**config.mk**
```make
export PLATFORM = ihp-sg13g2
export DESIGN_NAME = hw5_result_buffer
export DESIGN_NICKNAME = d
export VERILOG_FILES = /design/src/rtl/hw5_result_buffer.sv
export SDC_FILE = /design/constraint.sdc
export NUM_CORES = 1
export LEC_CHECK = 0
export ABC_AREA = 1
export BUFFER_PORTS_ARGS = -buffer_cell sg13g2_buf_2
export CORE_MARGIN = 22
export CORE_UTILIZATION = 40
export CTS_CLUSTER_SIZE = 5
export DETAILED_ROUTE_END_ITERATION = 7
export GPL_TIMING_DRIVEN = 0
export SLEW_MARGIN = 20
export SYNTH_ARGS = -nofsm -noshare
export SYNTH_HDL_FRONTEND = slang
export SYNTH_SLANG_ARGS = --single-unit
```
**constraint.sdc**
```tcl
create_clock -name clk -period 1 [get_ports clk]
set_input_delay 0.1 -clock clk [delete_from_list [all_inputs] [get_ports clk]]
set_output_delay 0.1 -clock clk [all_outputs]
set_load 0.03 [all_outputs]
```
**src/rtl/hw5_result_buffer.sv**
```systemverilog
// hw5_result_buffer: FIFO that holds ALU pipeline results {result, tag, op}
// until a downstream consumer accepts them with a valid/ready handshake.
// NOP ops are filtered out. A push into a full buffer with no same-edge pop
// is dropped and sets a sticky overflow flag.
// Optional feature: define HW5_RESULT_BUFFER_DROP_COUNT_EN to add a 16-bit
// saturating drop_count output.
module hw5_result_buffer #(
  parameter int WIDTH    = 32,
  parameter int DATABITS = 7,
  parameter int DEPTH    = 8
) (
  input  logic                       clk,
  input  logic                       reset,
  input  logic [WIDTH-1:0]           in_result,
  input  logic [DATABITS-1:0]        in_tag,
  input  logic [1:0]                 in_op,
  input  logic                       out_ready,
  output logic                       out_valid,
  output logic [WIDTH-1:0]           out_result,
  output logic [DATABITS-1:0]        out_tag,
  output logic [1:0]                 out_op,
  output logic [$clog2(DEPTH):0]     count,
  output logic                       full,
  output logic                       overflow
`ifdef HW5_RESULT_BUFFER_DROP_COUNT_EN
  ,
  output logic [15:0]                drop_count
`endif
);

  localparam int AW = $clog2(DEPTH);
  localparam int EW = WIDTH + DATABITS + 2;
  localparam logic [AW-1:0] LAST_PTR  = AW'(DEPTH - 1);
  localparam logic [AW:0]   FULL_CNT  = (AW + 1)'(DEPTH);

  // Storage holds packed {result, tag, op}; it needs no reset value because
  // only entries below count are ever presented.
  logic [EW-1:0] mem [DEPTH];
  logic [AW-1:0] wr_ptr;
  logic [AW-1:0] rd_ptr;
  logic [EW-1:0] head;

  logic op_valid;
  logic pop;
  logic push;
  logic drop;

  // Handshake decode: a pop frees a slot in the same edge, so a full buffer
  // can still accept a push when the head is leaving.
  always_comb begin
    op_valid = (in_op != 2'd0);
    pop      = out_valid && out_ready;
    push     = op_valid && (!full || pop);
    drop     = op_valid && full && !pop;
  end

  // Head presentation comes only from registered state, so nothing pushed
  // this cycle can appear on the outputs before the next edge.
  always_comb begin
    head       = mem[rd_ptr];
    out_valid  = (count != '0);
    full       = (count == FULL_CNT);
    out_result = '0;
    out_tag    = '0;
    out_op     = '0;
    if (out_valid) begin
      out_result = head[EW-1 -: WIDTH];
      out_tag    = head[DATABITS+1 -: DATABITS];
      out_op     = head[1:0];
    end
  end

  // Storage write port.
  always_ff @(posedge clk) begin
    if (push) begin
      mem[wr_ptr] <= {in_result, in_tag, in_op};
    end
  end

  // Pointers, occupancy and the sticky overflow flag.
  always_ff @(posedge clk or negedge reset) begin
    if (!reset) begin
      wr_ptr   <= '0;
      rd_ptr   <= '0;
      count    <= '0;
      overflow <= 1'b0;
    end else begin
      if (push) begin
        wr_ptr <= (wr_ptr == LAST_PTR) ? '0 : wr_ptr + 1'b1;
      end
      if (pop) begin
        rd_ptr <= (rd_ptr == LAST_PTR) ? '0 : rd_ptr + 1'b1;
      end
      case ({push, pop})
        2'b10:   count <= count + 1'b1;
        2'b01:   count <= count - 1'b1;
        default: count <= count;
      endcase
      if (drop) begin
        overflow <= 1'b1;
      end
    end
  end

`ifdef HW5_RESULT_BUFFER_DROP_COUNT_EN
  // Saturating count of dropped pushes.
  always_ff @(posedge clk or negedge reset) begin
    if (!reset) begin
      drop_count <= '0;
    end else if (drop && (drop_count != 16'hFFFF)) begin
      drop_count <= drop_count + 16'd1;
    end
  end
`endif

endmodule

```
**ihp-sg13g2_excerpts/config.mk**
```make
# From ihp-sg13g2/config.mk (excerpt)
# The design's config.mk overrides what is set with ?=.
export DONT_USE_CELLS += \
sg13g2_lgcp_1 \
sg13g2_sighold \
sg13g2_slgcp_1 \
sg13g2_dfrbp_2
export IO_PLACER_V ?= Metal2
export IO_PLACER_H ?= Metal3
export MIN_ROUTING_LAYER    ?= Metal2
export MAX_ROUTING_LAYER    ?= Metal5
```
**ihp-sg13g2_excerpts/tech.lef**
```lef
# From ihp-sg13g2/lef/sg13g2_tech.lef (excerpt)
LAYER Metal2
  TYPE ROUTING ;
  DIRECTION VERTICAL ;
  PITCH 0.48 ;
  WIDTH 0.20 ;
END Metal2
LAYER Metal3
  TYPE ROUTING ;
  DIRECTION HORIZONTAL ;
  PITCH 0.42 ;
  WIDTH 0.20 ;
END Metal3
LAYER Metal4
  TYPE ROUTING ;
  DIRECTION VERTICAL ;
  PITCH 0.48 ;
  WIDTH 0.20 ;
END Metal4
LAYER Metal5
  TYPE ROUTING ;
  DIRECTION HORIZONTAL ;
  PITCH 0.42 ;
  WIDTH 0.20 ;
END Metal5
# From ihp-sg13g2/lef/sg13g2_stdcell.lef (excerpt)
SITE CoreSite
  CLASS CORE ;
  SIZE 0.48 BY 3.78 ;
END CoreSite
```
**ihp-sg13g2_excerpts/setRC.tcl**
```tcl
# From ihp-sg13g2/setRC.tcl (excerpt)
# Resistance in kohm and capacitance in pF, per um of wire. Final timing uses extracted values instead.
set_layer_rc -layer Metal2 -resistance 2.53519E-03 -capacitance 1.69121E-04
set_layer_rc -layer Metal3 -resistance 1.54329E-03 -capacitance 1.82832E-04
set_layer_rc -layer Metal4 -resistance 6.31424E-04 -capacitance 1.66454E-04
set_layer_rc -layer Metal5 -resistance 6.84051E-04 -capacitance 8.57431E-05
set_wire_rc -signal -resistance 2.07259E-03 -capacitance 1.73072E-04
set_wire_rc -clock -resistance 2.48603E-03 -capacitance 1.44812E-04
```
**ihp-sg13g2_excerpts/cells.lib**
```liberty
/* An excerpt, not the whole library; the values are those that the flow read. It holds, for a
   selection of cell families, the type with the most total area after synthesis of run 1. It also
   covers part of the worst setup path after layout of run 1. Some of that path's arcs have their
   delay table, in full. Further tables are examples, with their first few index points only.
   Everything else is left out. */
/* ihp-sg13g2/lib/sg13g2_stdcell_typ_1p20V_25C.lib */
library (sg13g2_stdcell_typ_1p20V_25C) {
  delay_model : table_lookup;
  capacitive_load_unit (1,pf);
  leakage_power_unit : "1pW";
  time_unit : "1ns";
  voltage_unit : "1V";
  input_threshold_pct_fall : 50;
  input_threshold_pct_rise : 50;
  nom_temperature : 25;
  nom_voltage : 1.2;
  output_threshold_pct_fall : 50;
  output_threshold_pct_rise : 50;
  slew_lower_threshold_pct_fall : 20;
  slew_lower_threshold_pct_rise : 20;
  slew_upper_threshold_pct_fall : 80;
  slew_upper_threshold_pct_rise : 80;
  operating_conditions (sg13g2_stdcell_typ_1p20V_25C) {
    process : 1;
    temperature : 25;
    voltage : 1.2;
  }
  lu_table_template (TIMING_DELAY_7x7ds1) {
    variable_1 : input_net_transition;
    variable_2 : total_output_net_capacitance;
  }
  power_lut_template (passive_POWER_7x1ds1) {
    variable_1 : input_transition_time;
  }
  cell (sg13g2_a21oi_1) {
    area : 9.072;
    pin (Y) {
      direction : "output";
      function : "!((A1*A2)+B1)";
      timing () {
        related_pin : "A2";
        timing_sense : negative_unate;
        timing_type : combinational;
        cell_fall (TIMING_DELAY_7x7ds1) {
          index_1 ("0.0186, 0.0966, 0.174, 0.3294, 0.6408, 1.263, 2.5074");
          index_2 ("0.001, 0.0234, 0.039, 0.0648, 0.108, 0.18, 0.3");
          values ( \
            "0.0437264, 0.138243, 0.202253, 0.307777, 0.484323, 0.777835, 1.26719", \
            "0.0725252, 0.175583, 0.240124, 0.345771, 0.522307, 0.816419, 1.30523", \
            "0.0914559, 0.207923, 0.275062, 0.381905, 0.558629, 0.85247, 1.34211", \
            "0.117786, 0.261257, 0.336195, 0.449849, 0.629933, 0.924408, 1.41415", \
            "0.153592, 0.344823, 0.436272, 0.566693, 0.762833, 1.06775, 1.55973", \
            "0.200996, 0.46861, 0.587389, 0.752247, 0.983912, 1.32493, 1.84301", \
            "0.265774, 0.637842, 0.805929, 1.027, 1.32473, 1.73945, 2.33171" \
          );
        }
      }
    }
    pin (A1) {
      direction : "input";
      capacitance : 0.00301392;
    }
    pin (A2) {
      direction : "input";
      capacitance : 0.00304949;
    }
    pin (B1) {
      direction : "input";
      capacitance : 0.00287829;
    }
  }
  cell (sg13g2_dfrbpq_1) {
    area : 48.9888;
    cell_leakage_power : 510.516;
    pin (Q) {
      direction : "output";
      function : "IQ";
    }
    pin (CLK) {
      direction : "input";
      capacitance : 0.00276968;
      internal_power () {
        rise_power (passive_POWER_7x1ds1) {
          index_1 ("0.0186, 0.0966, 0.174");
          values ( \
            "0.0110468, 0.0106605, 0.0106869" \
          );
        }
      }
    }
    pin (D) {
      direction : "input";
      capacitance : 0.00141962;
    }
    pin (RESET_B) {
      direction : "input";
      capacitance : 0.00508666;
    }
    ff (IQ,IQN) {
      clear : "RESET_B'";
      clocked_on : "CLK";
      next_state : "D";
    }
  }
  cell (sg13g2_dfrbpq_2) {
    area : 50.8032;
    pin (Q) {
      direction : "output";
      function : "IQ";
      timing () {
        related_pin : "CLK";
        timing_sense : non_unate;
        timing_type : rising_edge;
        cell_rise (TIMING_DELAY_7x7ds1) {
          index_1 ("0.0186, 0.0966, 0.174, 0.3294, 0.6408, 1.263, 2.5074");
          index_2 ("0.001, 0.0468, 0.078, 0.1296, 0.216, 0.36, 0.6");
          values ( \
            "0.167479, 0.239245, 0.282804, 0.354412, 0.474129, 0.673521, 1.006", \
            "0.205028, 0.276785, 0.320311, 0.392013, 0.511729, 0.711206, 1.04357", \
            "0.230715, 0.302456, 0.345941, 0.417511, 0.537241, 0.736556, 1.0695", \
            "0.269105, 0.340814, 0.384362, 0.455974, 0.575667, 0.774967, 1.10725", \
            "0.3243, 0.396061, 0.439583, 0.511148, 0.630938, 0.830225, 1.16242", \
            "0.400433, 0.47233, 0.515871, 0.587529, 0.707205, 0.906748, 1.23883", \
            "0.502744, 0.575123, 0.618683, 0.690349, 0.810033, 1.00941, 1.34157" \
          );
        }
      }
    }
    pin (CLK) {
      direction : "input";
      capacitance : 0.00277906;
    }
    pin (D) {
      direction : "input";
      capacitance : 0.00142328;
    }
    pin (RESET_B) {
      direction : "input";
      capacitance : 0.00513072;
    }
    ff (IQ,IQN) {
      clear : "RESET_B'";
      clocked_on : "CLK";
      next_state : "D";
    }
  }
  cell (sg13g2_mux2_1) {
    area : 18.144;
    cell_leakage_power : 246.339;
    pin (X) {
      direction : "output";
      function : "(!S*A0)+(S*A1)";
    }
    pin (A0) {
      direction : "input";
      capacitance : 0.00278055;
    }
    pin (A1) {
      direction : "input";
      capacitance : 0.00288461;
    }
    pin (S) {
      direction : "input";
      capacitance : 0.00505031;
    }
  }
  cell (sg13g2_nand3_1) {
    area : 9.072;
    pin (Y) {
      direction : "output";
      function : "!(A*B*C)";
      timing () {
        related_pin : "C";
        timing_sense : negative_unate;
        timing_type : combinational;
        cell_fall (TIMING_DELAY_7x7ds1) {
          index_1 ("0.0186, 0.0966, 0.174, 0.3294, 0.6408, 1.263, 2.5074");
          index_2 ("0.001, 0.0234, 0.039, 0.0648, 0.108, 0.18, 0.3");
          values ( \
            "0.0571511, 0.192513, 0.285443, 0.439264, 0.696317, 1.12471, 1.839", \
            "0.0828929, 0.223763, 0.317191, 0.471129, 0.728545, 1.15743, 1.87152", \
            "0.099889, 0.250183, 0.344842, 0.499122, 0.756678, 1.18554, 1.8998", \
            "0.123249, 0.295429, 0.395541, 0.55316, 0.811579, 1.24064, 1.95658", \
            "0.153729, 0.37037, 0.482429, 0.65214, 0.919915, 1.35218, 2.06685", \
            "0.191117, 0.4857, 0.621321, 0.817591, 1.11162, 1.56554, 2.29138", \
            "0.248953, 0.650458, 0.832689, 1.07665, 1.42319, 1.93123, 2.70611" \
          );
        }
      }
    }
    pin (A) {
      direction : "input";
      capacitance : 0.00287977;
    }
    pin (B) {
      direction : "input";
      capacitance : 0.00300949;
    }
    pin (C) {
      direction : "input";
      capacitance : 0.00297917;
    }
  }
  cell (sg13g2_o21ai_1) {
    area : 9.072;
    cell_leakage_power : 126.64;
    pin (Y) {
      direction : "output";
      function : "!((A1+A2)*B1)";
    }
    pin (A1) {
      direction : "input";
      capacitance : 0.00337155;
    }
    pin (A2) {
      direction : "input";
      capacitance : 0.0033406;
    }
    pin (B1) {
      direction : "input";
      capacitance : 0.00320963;
    }
  }
}
```
Use of the excerpt's cells after synthesis of run 1.
Instances and area: dfrbpq_1 (number 339, area 16607.2 µm²); mux2_1 (number 244, area 4427.1 µm²); o21ai_1 (number 166, area 1506.0 µm²); a21oi_1 (number 111, area 1007.0 µm²); nand3_1 (number 84, area 762.0 µm²); types not in the excerpt (24) (number 503, area 6277.6 µm²); total (number 1447, area 30586.9 µm²).

Cell delays on the worst setup path of the routed design of run 1. Extracted parasitics: loads include the wires, and delays are computed at the effective capacitance, not at the whole load.

Path type: flip-flop to output port. Launch clock arrival: 0.4137 ns.

Arcs: dfrbpq_2 (pins CLK -> Q, edges rise -> rise, input wire delay 0.0000 ns, slew at the input 0.0224 ns, fanout 6, output load 0.0504 pF, cell delay 0.2452 ns, output arrival 0.6589 ns); buf_1 (pins A -> X, edges rise -> rise, input wire delay 0.0016 ns, slew at the input 0.1093 ns, fanout 3, output load 0.0383 pF, cell delay 0.1940 ns, output arrival 0.8544 ns); buf_4 (pins A -> X, edges rise -> rise, input wire delay 0.0004 ns, slew at the input 0.1614 ns, fanout 8, output load 0.0981 pF, cell delay 0.2172 ns, output arrival 1.0721 ns); a21oi_1 (pins A2 -> Y, edges rise -> fall, input wire delay 0.0048 ns, slew at the input 0.1108 ns, fanout 1, output load 0.0123 pF, cell delay 0.1291 ns, output arrival 1.2060 ns); o21ai_1 (pins B1 -> Y, edges fall -> rise, input wire delay 0.0002 ns, slew at the input 0.0944 ns, fanout 1, output load 0.0066 pF, cell delay 0.0736 ns, output arrival 1.2799 ns); nand3_1 (pins C -> Y, edges rise -> fall, input wire delay 0.0001 ns, slew at the input 0.1015 ns, fanout 1, output load 0.0143 pF, cell delay 0.1678 ns, output arrival 1.4478 ns); and3_1 (pins A -> X, edges fall -> fall, input wire delay 0.0003 ns, slew at the input 0.1458 ns, fanout 1, output load 0.0140 pF, cell delay 0.1436 ns, output arrival 1.5916 ns); buf_8 (pins A -> X, edges fall -> fall, input wire delay 0.0003 ns, slew at the input 0.0553 ns, fanout 1, output load 0.0322 pF, cell delay 0.0915 ns, output arrival 1.6834 ns).

Arrival time: 1.6838 ns. Required time: 0.9000 ns. Slack: -0.7838 ns.

==> impl_metrics.json, run 1 <==
{
  "status": "finished with violations",
  "violations": "max-fanout violations, negative setup slack",
  "final_cell_mix": "dfrbpq_1 (333), tiehi (328), buf_16 (246)",
  "arrival_ns": 1.68,
  "synth_area_leader_cell": "dfrbpq_1",
  "cts.sinks": 339,
  "drt_iter0_drc": 932,
  "numCtsBuffers": 85,
  "core_um2": 75100,
  "avgSynthCellArea_um2": 21.1,
  "grt_max_degree": 17,
  "critPathMaxFanout": 8,
  "fin_tns_setup_ns": -188.75,
  "crit_type": "register to output pin",
  "final_nets": 2226,
  "wl_per_cell_um": 40.9,
  "powerDensity_nw_per_um2": 1870,
  "ioPinCount": 92,
  "yosysWarnings": 1,
  "slew_viol_final": 0,
  "routed_wirelength_um": 89800,
  "start_util_pct": 40.7,
  "dieArea_um2": 103000,
  "cp-startpoint": "rd_ptr[0]",
  "period_minus_slack_ns": 1.78,
  "io_buffers": 50,
  "place_hpwl_um": 58200,
  "worstPathCellList": "buf_1, buf_4, a21oi_1, o21ai_1, nand3_1, and3_1, buf_8",
  "setup_slack_ns": -0.784,
  "relSlewSlack_pct": 89.0,
  "rows": 72,
  "syn_to_final_growth_pct": 53.0,
  "grt_pass1_wl_um": 120000,
  "fin_skew_ns": 0.0135,
  "hold_viol": 0,
  "drv_fanout": 1,
  "fin_util_pct": 62.3,
  "yosysSeqAreaShare_pct": 54.3,
  "crit_path_max_incr_delay_ns": 0.25,
  "maxCapViolations": 0,
  "post-route-period-util_pct": 178,
  "ant_nets": 0,
  "antenna_found_initial": 0,
  "synthesis.area_um2": 30600,
  "yosys-top-cells-area": "dfrbpq_1 (54%), mux2_1 (14%), o21ai_1 (4.9%)",
  "vdd.ir_drop.worst_mv": 47.2,
  "clock-root-buffer": "buf_8",
  "synth.top_cell.area_share_pct": 54.3,
  "die_w_um": 321,
  "grt_usage_pct": 10.7,
  "vias": 13706,
  "crit_path_end_kind": "output pin",
  "timing.fmax_mhz": 561,
  "min_from": "in_op[1]",
  "drc_errors": 0,
  "layout-drive-gt1-share_pct": 28.6,
  "setup_viol_count_final": 378,
  "synthCells": 1447,
  "synth-seq-cells": 339,
  "critical_path.startpoint_type": "register",
  "grt.overflow.total": 0,
  "critPathSlowestCell": "dfrbpq_2",
  "cts_tree": "done",
  "clk_latency_ns": 0.41,
  "first_pass_iters": 4,
  "routabilityCongestion": 0.486,
  "diodes": 0,
  "taps": 0,
  "r2r_start": "count[1]",
  "p_leak_nw": 2400,
  "dieHeight_um": 321,
  "crit_required_ns": 0.90,
  "synth_cell_types": 29,
  "htreeDepth": 4,
  "viasPerCell": 6.24,
  "cts_buffer_depth": 3,
  "mostFrequentLayoutCell": "dfrbpq_1",
  "rsz0062_at_grt": "yes",
  "fill_cells": 3313,
  "cts.clk_slew.worst_paths_ns": 0.02,
  "min_path_type": "primary input to register",
  "worst_slew_pin_slew_ns": 0.276,
  "first_global_vias": 13766
}
-- power by group --
part,total [mW],internal (mW),switching [mW]
clock network,19.5,14.0,5.50
logic,37.8,21.3,16.5
registers,30.2,27.8,2.37
-- per-layer routing --
metal / track usage (%) / wire length (um)
Metal5: 0 / 123
Metal3: 17.2 / 38000
Metal2: 25.6 / 45500
Metal4: 0.857 / 6160
-- final timing paths --
check | endpoint | slack [ns] | cells past startpoint
worst max-delay path | out_result[16] | -0.78 | 7
worst min-delay path | mem[5][1] | 0.04 | 4
worst max register to register | mem[2][9] | -0.64 | 15
worst min register to register | overflow | 0.29 | 1
max in group asynchronous | count[0] | 0.40 | 3
min in group asynchronous | overflow | 0.26 | 2
-- kinds of logic (layout without fill, tap and decap cells) --
kind of cell           count (synthesis)  count (layout)  synth area share, %
flip-flops                           339             339                 54.3
AO/OA/AOI/OAI                        333             333                 10.2
AND/OR/NAND/NOR                      272             272                 9.02
buffers and inverters                247             669                 11.4
multiplexers                         246             246                 14.6
XOR/XNOR                               9               9                0.427
other                                  1             328               0.0237
-- worst max-delay path: cells and delay by family (launching register included) --
kind / cells / cell delay [ns]
AOI/OAI and AO/OA: 2 / 0.20
and+or+nand+nor: 2 / 0.31
DFF: 1 / 0.25
buffers and inverters: 3 / 0.50
-- layout make-up --
cell class                 count  area (um2)  share of cell area [%]
timing repair buffer         343        9080                    19.4
clock buffer                 100        4400                    9.40
inverter                      94         526                    1.12
multi-input combinational    860       10600                    22.6
buffer                       131        3230                    6.89
clock inverter                 1        5.44                  0.0116
sequential                   339       16600                    35.5
tie                          328        2380                    5.09
-- stage by stage --
stage / power (mW) / setup WS, ns / instances / cell area [um2] / hold WS [ns]
3_3_place_gp: 52.0 / -0.653 / 1824 / 33600 / 0.277
6_report: 87.5 / -0.784 / 2196 / 46800 / 0.0408
5_1_grt: 90.3 / -0.853 / 2196 / 46800 / 0.0177
4_1_cts: 83.4 / -0.667 / 2150 / 45200 / 0.0120
3_5_place_dp: 53.9 / -1.31 / 1927 / 34400 / 0.277
2_1_floorplan: 44.9 / -0.216 / 1774 / 33200 / 0.197
-- synthesized netlist by cell type --
cell and number:
nand2_2 80, nand2b_2 1, buf_2 21, nor3_1 1, nand2_1 41, mux2_1 244, and3_1 41, xnor2_1 9
buf_8 19, buf_1 40, tiehi 1, nor2b_1 5, mux2_2 2, buf_4 41, buf_16 32, a22oi_1 54
nor2_2 5, nand2b_1 1, inv_2 1, nand3_1 84, dfrbpq_1 339, a21oi_1 111, and2_1 1, a21oi_2 2
nor2_1 3, nand3b_1 1, o21ai_1 166, nor3_2 8, inv_1 93
-- flip-flops by register name (all words and copies together) (netlist names) --
register / count
overflow: 1
count: 4
mem: 328
wr_ptr: 3
rd_ptr: 3
-- what timing repair did --
action	4_1_cts	5_1_grt
resized for setup	626	164
endpoints found under the setup margin	378	380
hold endpoints to repair	319	0
hold buffers	43	0
setup buffers	90	77
pin swaps	60	74
Note: power is estimated with default switching activity, not from simulation.
==> inputs of run 2 (changes only) <==
--- a/config.mk
+++ b/config.mk
@@ -5,7 +5,6 @@
 export SDC_FILE = /design/constraint.sdc
 export NUM_CORES = 1
 export LEC_CHECK = 0
-export ABC_AREA = 1
 export BUFFER_PORTS_ARGS = -buffer_cell sg13g2_buf_2
 export CORE_MARGIN = 22
 export CORE_UTILIZATION = 40
==> run 2 against run 1 <==
  * The flow still finishes with violations (max-fanout violations, negative setup slack)
  * Wire length fell by 20%
  * Worst hold slack better by 0.0041 ns
  * Combinational power down 10%
  * Synthesized area down 3.4%
  * Sequential power is essentially flat
  * Power is 4.4% lower
  * Core utilization down 0.60 points
  * Non-clock buffer count decreased by 56
  * Synthesized cell count fell by 9.0%
  * Final area down 3.9%
  * Critical path depth rose by 4
  * Critical endpoint is now out_result[30]
==> impl_metrics.json, run 2 <==
{
  "pwr-share-clk_pct": 23.1,
  "numCtsBuffers": 85,
  "top_regs": "mem x328, count x4",
  "min_path_type": "primary input to register",
  "clock-root-buffer": "buf_8",
  "io_buffers": 50,
  "arrival_ns": 1.58,
  "combPwrFrac_pct": 40.6,
  "stdcell_count": 2022,
  "crit_required_ns": 0.90,
  "seqCellArea_um2": 16600,
  "maxCapViolations": 0,
  "grt_usage_pct": 9.11,
  "cts.clk_slew.worst_paths_ns": 0.02,
  "critical_path.startpoint_type": "register",
  "diodes": 0,
  "first_pass_iters": 4,
  "drc_errors": 0,
  "first_global_vias": 12602,
  "violations": "max-fanout violations, negative setup slack",
  "internal_power_mw": 62.2,
  "fill_cells": 3225,
  "synth_compound_area_share_pct": 3.60,
  "vias": 11862,
  "synth_mux_area_share_pct": 26.6,
  "period_minus_slack_ns": 1.68,
  "largest_reg_flops": 328,
  "hold_viol": 0,
  "ff2ff_path_depth": 11,
  "grt.overflow.total": 0,
  "power_frac_seq_pct": 36.2,
  "synth-xor-area-share_pct": 0.393,
  "final_nets": 2053,
  "yosysWarnings": 1,
  "multi_input_area_um2": 11800,
  "routabilityCongestion": 0.478,
  "synth-seq-cells": 339,
  "crit_type": "register to output pin",
  "status": "finished with violations",
  "setup_slack_ns": -0.675,
  "clk_latency_ns": 0.41,
  "hold_depth": 4,
  "hold_ws_ns": 0.0449,
  "grt_pass1_wl_um": 101000,
  "core_um2": 72900,
  "crit_path_max_incr_delay_ns": 0.21,
  "avgSynthCellArea_um2": 22.4,
  "cts_tree": "done",
  "ioPinCount": 92,
  "yosysMostFrequentCell": "mux2_1",
  "relSlewSlack_pct": 88.6,
  "fin_tns_setup_ns": -171.22,
  "timing.fmax_mhz": 597,
  "layout-drive-gt1-share_pct": 23.0,
  "crit_cells": 11,
  "viasPerCell": 5.87,
  "cts.sinks": 339,
  "mostFrequentLayoutCell": "mux2_1",
  "place_inst": 1776,
  "wl_per_cell_um": 35.5,
  "swShare_pct": 25.7,
  "start_util_pct": 40.5,
  "syn_to_final_growth_pct": 52.3,
  "dieArea_um2": 99700,
  "yosys-top-cells-area": "dfrbpq_1 (56%), mux2_1 (27%), o21ai_1 (3.1%)",
  "regToRegSetupSlack_ns": -0.56,
  "critPathBufInv": 8,
  "synthCells": 1317,
  "max_flop_register": "mem",
  "routed_wirelength_um": 71800,
  "synth_comb_area_leader": "multiplexers",
  "rsz0062_at_grt": "yes",
  "vdd.ir_drop.worst_mv": 29.7,
  "worst_slew_pin_slew_ns": 0.286,
  "powerDensity_nw_per_um2": 1860,
  "die_w_um": 316,
  "slew_viol_final": 0,
  "critical_path.top_delay_family": "buffers and inverters",
  "yosysSeqAreaShare_pct": 56.2,
  "cts_buffer_depth": 3,
  "rows": 71,
  "p_leak_nw": 2290,
  "taps": 0,
  "synth_simple_gate_area_share_pct": 8.15,
  "drv_fanout": 1,
  "crit_path_end_kind": "output pin",
  "critPathSlowestCell": "nor4_2",
  "fin_skew_ns": 0.00825,
  "place_hpwl_um": 47400,
  "ys.flop_type": "dfrbpq_1",
  "dieHeight_um": 316,
  "ant_nets": 0,
  "ys_top_cells_by_count": "mux2_1 (433), dfrbpq_1 (339), o21ai_1 (102), buf_1 (89), nand2_1 (52)",
  "post-route-period-util_pct": 168,
  "synth_cell_types": 29,
  "grt_max_degree": 17,
  "synth_area_leader_cell": "dfrbpq_1",
  "power.total_mw": 83.7,
  "antenna_found_initial": 0,
  "htreeDepth": 4,
  "critPathMaxFanout": 8,
  "final_cell_mix": "mux2_1 (433), dfrbpq_1 (332), tiehi (328)",
  "worstPathCellList": "buf_8, buf_16, nor4_2, inv_4, buf_1, buf_8, buf_16, buf_16, o21ai_1, nor3_2, buf_8",
  "drt_iter0_drc": 622,
  "synth.top_cell.area_share_pct": 56.2,
  "p_switching_mw": 21.5,
  "synthesis.area_um2": 29500,
  "setup_viol_count_final": 378
}
## run 2: path summary, 6_finish.rpt
check                                from        endpoint
worst max-delay path             count[0]  out_result[30]
worst min-delay path            out_ready        count[3]
worst max register to register   count[3]      mem[6][34]
worst min register to register   overflow        overflow
max in group asynchronous           reset       rd_ptr[2]
min in group asynchronous           reset       wr_ptr[1]
## run 2: worst min-delay path, stage by stage
cell      delay [ns]
buf_2           0.11
nand3_1         0.09
nand2_1         0.05
a221oi_1        0.07
## run 2: metal layers
metal,GRT usage [%],part of all wire (%),routed length (um)
Metal5,0,0.011,8
Metal4,0.505,3.8,2730
Metal3,14.4,43,30600
Metal2,22.4,54,38500
## run 2: final cells by class
| type | count | area share (%) |
|---|---|---|
| timing repair buffer | 302 | 17.1 |
| buffer | 116 | 4.45 |
| multi-input combinational | 827 | 26.3 |
| clock buffer | 99 | 9.76 |
| sequential | 339 | 36.9 |
| tie | 328 | 5.29 |
| clock inverter | 1 | 0.0121 |
| inverter | 10 | 0.137 |
## run 2: through the flow
step,setup slack [ns],cell area (um2),util (%)
2_1_floorplan,-0.253,32700,-
3_5_place_dp,-1.35,33700,46.3
4_1_cts,-0.656,43800,60.1
3_3_place_gp,-0.693,33100,45.5
5_1_grt,-0.797,45000,61.7
6_report,-0.675,45000,61.7
## run 2: repair_timing
action	CTS	global route
resized for setup	512	124
setup buffers	90	58
hold buffers	42	0
cloned	0	0
endpoints found under the setup margin	378	383
hold endpoints to repair	288	0
pin swaps	36	30
## run 2: logic make-up (layout without fill, tap and decap cells)
| group | after synthesis | after routing |
|---|---|---|
| mux | 433 | 433 |
| flops | 339 | 339 |
| simple gates | 273 | 273 |
| buf+inv | 150 | 528 |
| compound gates | 113 | 113 |
| xor+xnor | 8 | 8 |
| other cells | 1 | 328 |
## run 2: power by group through the flow
stage                     clock (mW)  combinational [mW]  sequential [mW]
after floorplan                    0                16.7             29.5
after global placement             0                22.3             29.9
after detailed placement           0                23.4             30.2
after CTS                       19.4                32.2             30.2
after global routing            20.0                35.9             30.7
final                           19.4                34.0             30.3
==> inputs of run 3 (changes only) <==
--- a/config.mk
+++ b/config.mk
@@ -8,9 +8,11 @@
 export BUFFER_PORTS_ARGS = -buffer_cell sg13g2_buf_2
 export CORE_MARGIN = 22
 export CORE_UTILIZATION = 40
+export CTS_BUF_LIST = sg13g2_buf_8 sg13g2_buf_16
 export CTS_CLUSTER_SIZE = 5
 export DETAILED_ROUTE_END_ITERATION = 7
 export GPL_TIMING_DRIVEN = 0
+export PLACE_DENSITY_LB_ADDON = 0.15
 export SLEW_MARGIN = 20
 export SYNTH_ARGS = -nofsm -noshare
 export SYNTH_HDL_FRONTEND = slang
==> run 3 against run 2 <==
  * The run still ends with max-fanout violations, negative setup slack unresolved
  * Die area is the same
  * Non-clock buffer count grew 7
  * Sequential share of layout area shrank 0.12 points
  * Core utilization grew 0.20 points
  * Power shrank 0.30%
  * First-iteration DRC count shrank 14%
  * Critical path type unchanged
==> impl_metrics.json, run 3 (synthesized netlist as in run 2, its figures left out) <==
{
  "stdcell_count": 2034,
  "slew_viol_final": 0,
  "max_flop_register": "mem",
  "rows": 71,
  "worst_slew_pin_slew_ns": 0.289,
  "grt_pass1_wl_um": 96900,
  "maxCapViolations": 0,
  "crit_required_ns": 0.90,
  "ff2ff_path_depth": 12,
  "routabilityCongestion": 0.478,
  "vias": 11756,
  "ant_nets": 0,
  "first_pass_iters": 4,
  "final_nets": 2060,
  "viasPerCell": 5.78,
  "syn_to_final_growth_pct": 52.8,
  "taps": 0,
  "vdd.ir_drop.worst_mv": 43.7,
  "core_um2": 72900,
  "fill_cells": 3258,
  "drv_fanout": 1,
  "mostFrequentLayoutCell": "mux2_1",
  "largest_reg_flops": 328,
  "wl_per_cell_um": 34.6,
  "hold_viol": 0,
  "place_inst": 1776,
  "htreeDepth": 4,
  "ioPinCount": 92,
  "clock-root-buffer": "buf_8",
  "violations": "max-fanout violations, negative setup slack",
  "p_leak_nw": 2280,
  "layout-drive-gt1-share_pct": 23.2,
  "period_minus_slack_ns": 1.66,
  "routed_wirelength_um": 70400,
  "crit_path_max_incr_delay_ns": 0.21,
  "post-route-period-util_pct": 166,
  "fin_tns_setup_ns": -168.08,
  "crit_type": "register to output pin",
  "drc_errors": 0,
  "clk_latency_ns": 0.41,
  "final_cell_mix": "mux2_1 (433), dfrbpq_1 (333), tiehi (328)",
  "cts.sinks": 339,
  "crit_top_cell": "buf_16",
  "hold_ws_ns": 0.124,
  "io_buffers": 50,
  "dp_slack_ns": -1.37,
  "cts.clk_slew.worst_paths_ns": 0.02,
  "place_hpwl_um": 47600,
  "critPathMaxFanout": 8,
  "hold_depth": 4,
  "relSlewSlack_pct": 88.5,
  "top_regs": "mem x328, count x4",
  "dieHeight_um": 316,
  "start_util_pct": 40.5,
  "grt.overflow.total": 0,
  "status": "finished with violations",
  "timing.fmax_mhz": 603,
  "critPathSlowestCell": "nor4_2",
  "critical_path.startpoint_type": "register",
  "grt_max_degree": 17,
  "cts_tree": "done",
  "antenna_found_initial": 0,
  "cts_buffer_depth": 3,
  "drt_iter0_drc": 534,
  "setup_slack_ns": -0.657,
  "setup_viol_count_final": 378,
  "arrival_ns": 1.56,
  "worstPathCellList": "buf_8, buf_16, nor4_2, inv_4, buf_2, buf_16, buf_16, o21ai_1, nor3_2, buf_8",
  "powerDensity_nw_per_um2": 1850,
  "first_global_vias": 12169,
  "die_w_um": 316,
  "dieArea_um2": 99700,
  "crit_path_end_kind": "output pin",
  "grt_usage_pct": 8.75,
  "rsz0062_at_grt": "yes",
  "numCtsBuffers": 85,
  "diodes": 0,
  "fin_skew_ns": 0.00688,
  "min_path_type": "primary input to register"
}
-- run 3: routing by layer --
metal | vias up | wire length [um] | track usage, %
Metal5 | - | 20 | 0
Metal1 | 5985 | - | -
Metal4 | 6 | 2280 | 0
Metal3 | 244 | 29900 | 14.2
Metal2 | 5521 | 38200 | 21.6
-- run 3: final timing paths --
path / start / end / slack [ns]
min: out_ready / rd_ptr[0] / 0.12
max: count[0] / out_result[11] / -0.66
min reg2reg: overflow / overflow / 0.28
min in group asynchronous: reset / wr_ptr[0] / 0.27
max in group asynchronous: reset / rd_ptr[0] / 0.37
max reg2reg: count[1] / mem[4][33] / -0.52
-- run 3: final cells by class --
type                    count  area, um2  share of cell area (%)
repair buffers            298       7400                    16.4
clock inverters             8       43.5                  0.0965
inverters                  10       61.7                   0.137
plain buffers             127       2410                    5.35
tie cells                 328       2380                    5.27
multi-input cells         827      11800                    26.2
clock buffers              97       4380                    9.70
flip-flops and latches    339      16600                    36.8
-- run 3: critical path, delay by kind of cell (launching register included) --
| kind | cells | cell delay, ns |
|---|---|---|
| buffers and inverters | 7 | 0.58 |
| AND/OR/NAND/NOR | 2 | 0.31 |
| flip-flops | 1 | 0.19 |
| AO/OA/AOI/OAI | 1 | 0.07 |
-- run 3: repair_timing --
item                                    CTS  global route
setup buffers                            43            83
endpoints found under the hold margin   295             3
hold buffers                             43             1
pin swaps                                27            40
resized for setup                       349           246
endpoints found under the setup margin  378           380
gates cloned                              0             0
-- run 3: where the power goes --
group | switching [mW] | total (mW) | internal [mW]
Combinational | 13.5 | 33.9 | 20.4
Clock | 5.39 | 19.4 | 14.0
Sequential | 2.33 | 30.2 | 27.9
-- run 3: metrics by stage --
step | util, % | power, mW | cell area, um2
floorplan | - | 46.2 | 32700
global placement | 45.5 | 52.4 | 33100
detailed placement | 46.3 | 53.6 | 33700
CTS | 57.2 | 78.9 | 41700
global route | 61.9 | 86.7 | 45100
finish | 61.9 | 83.4 | 45100
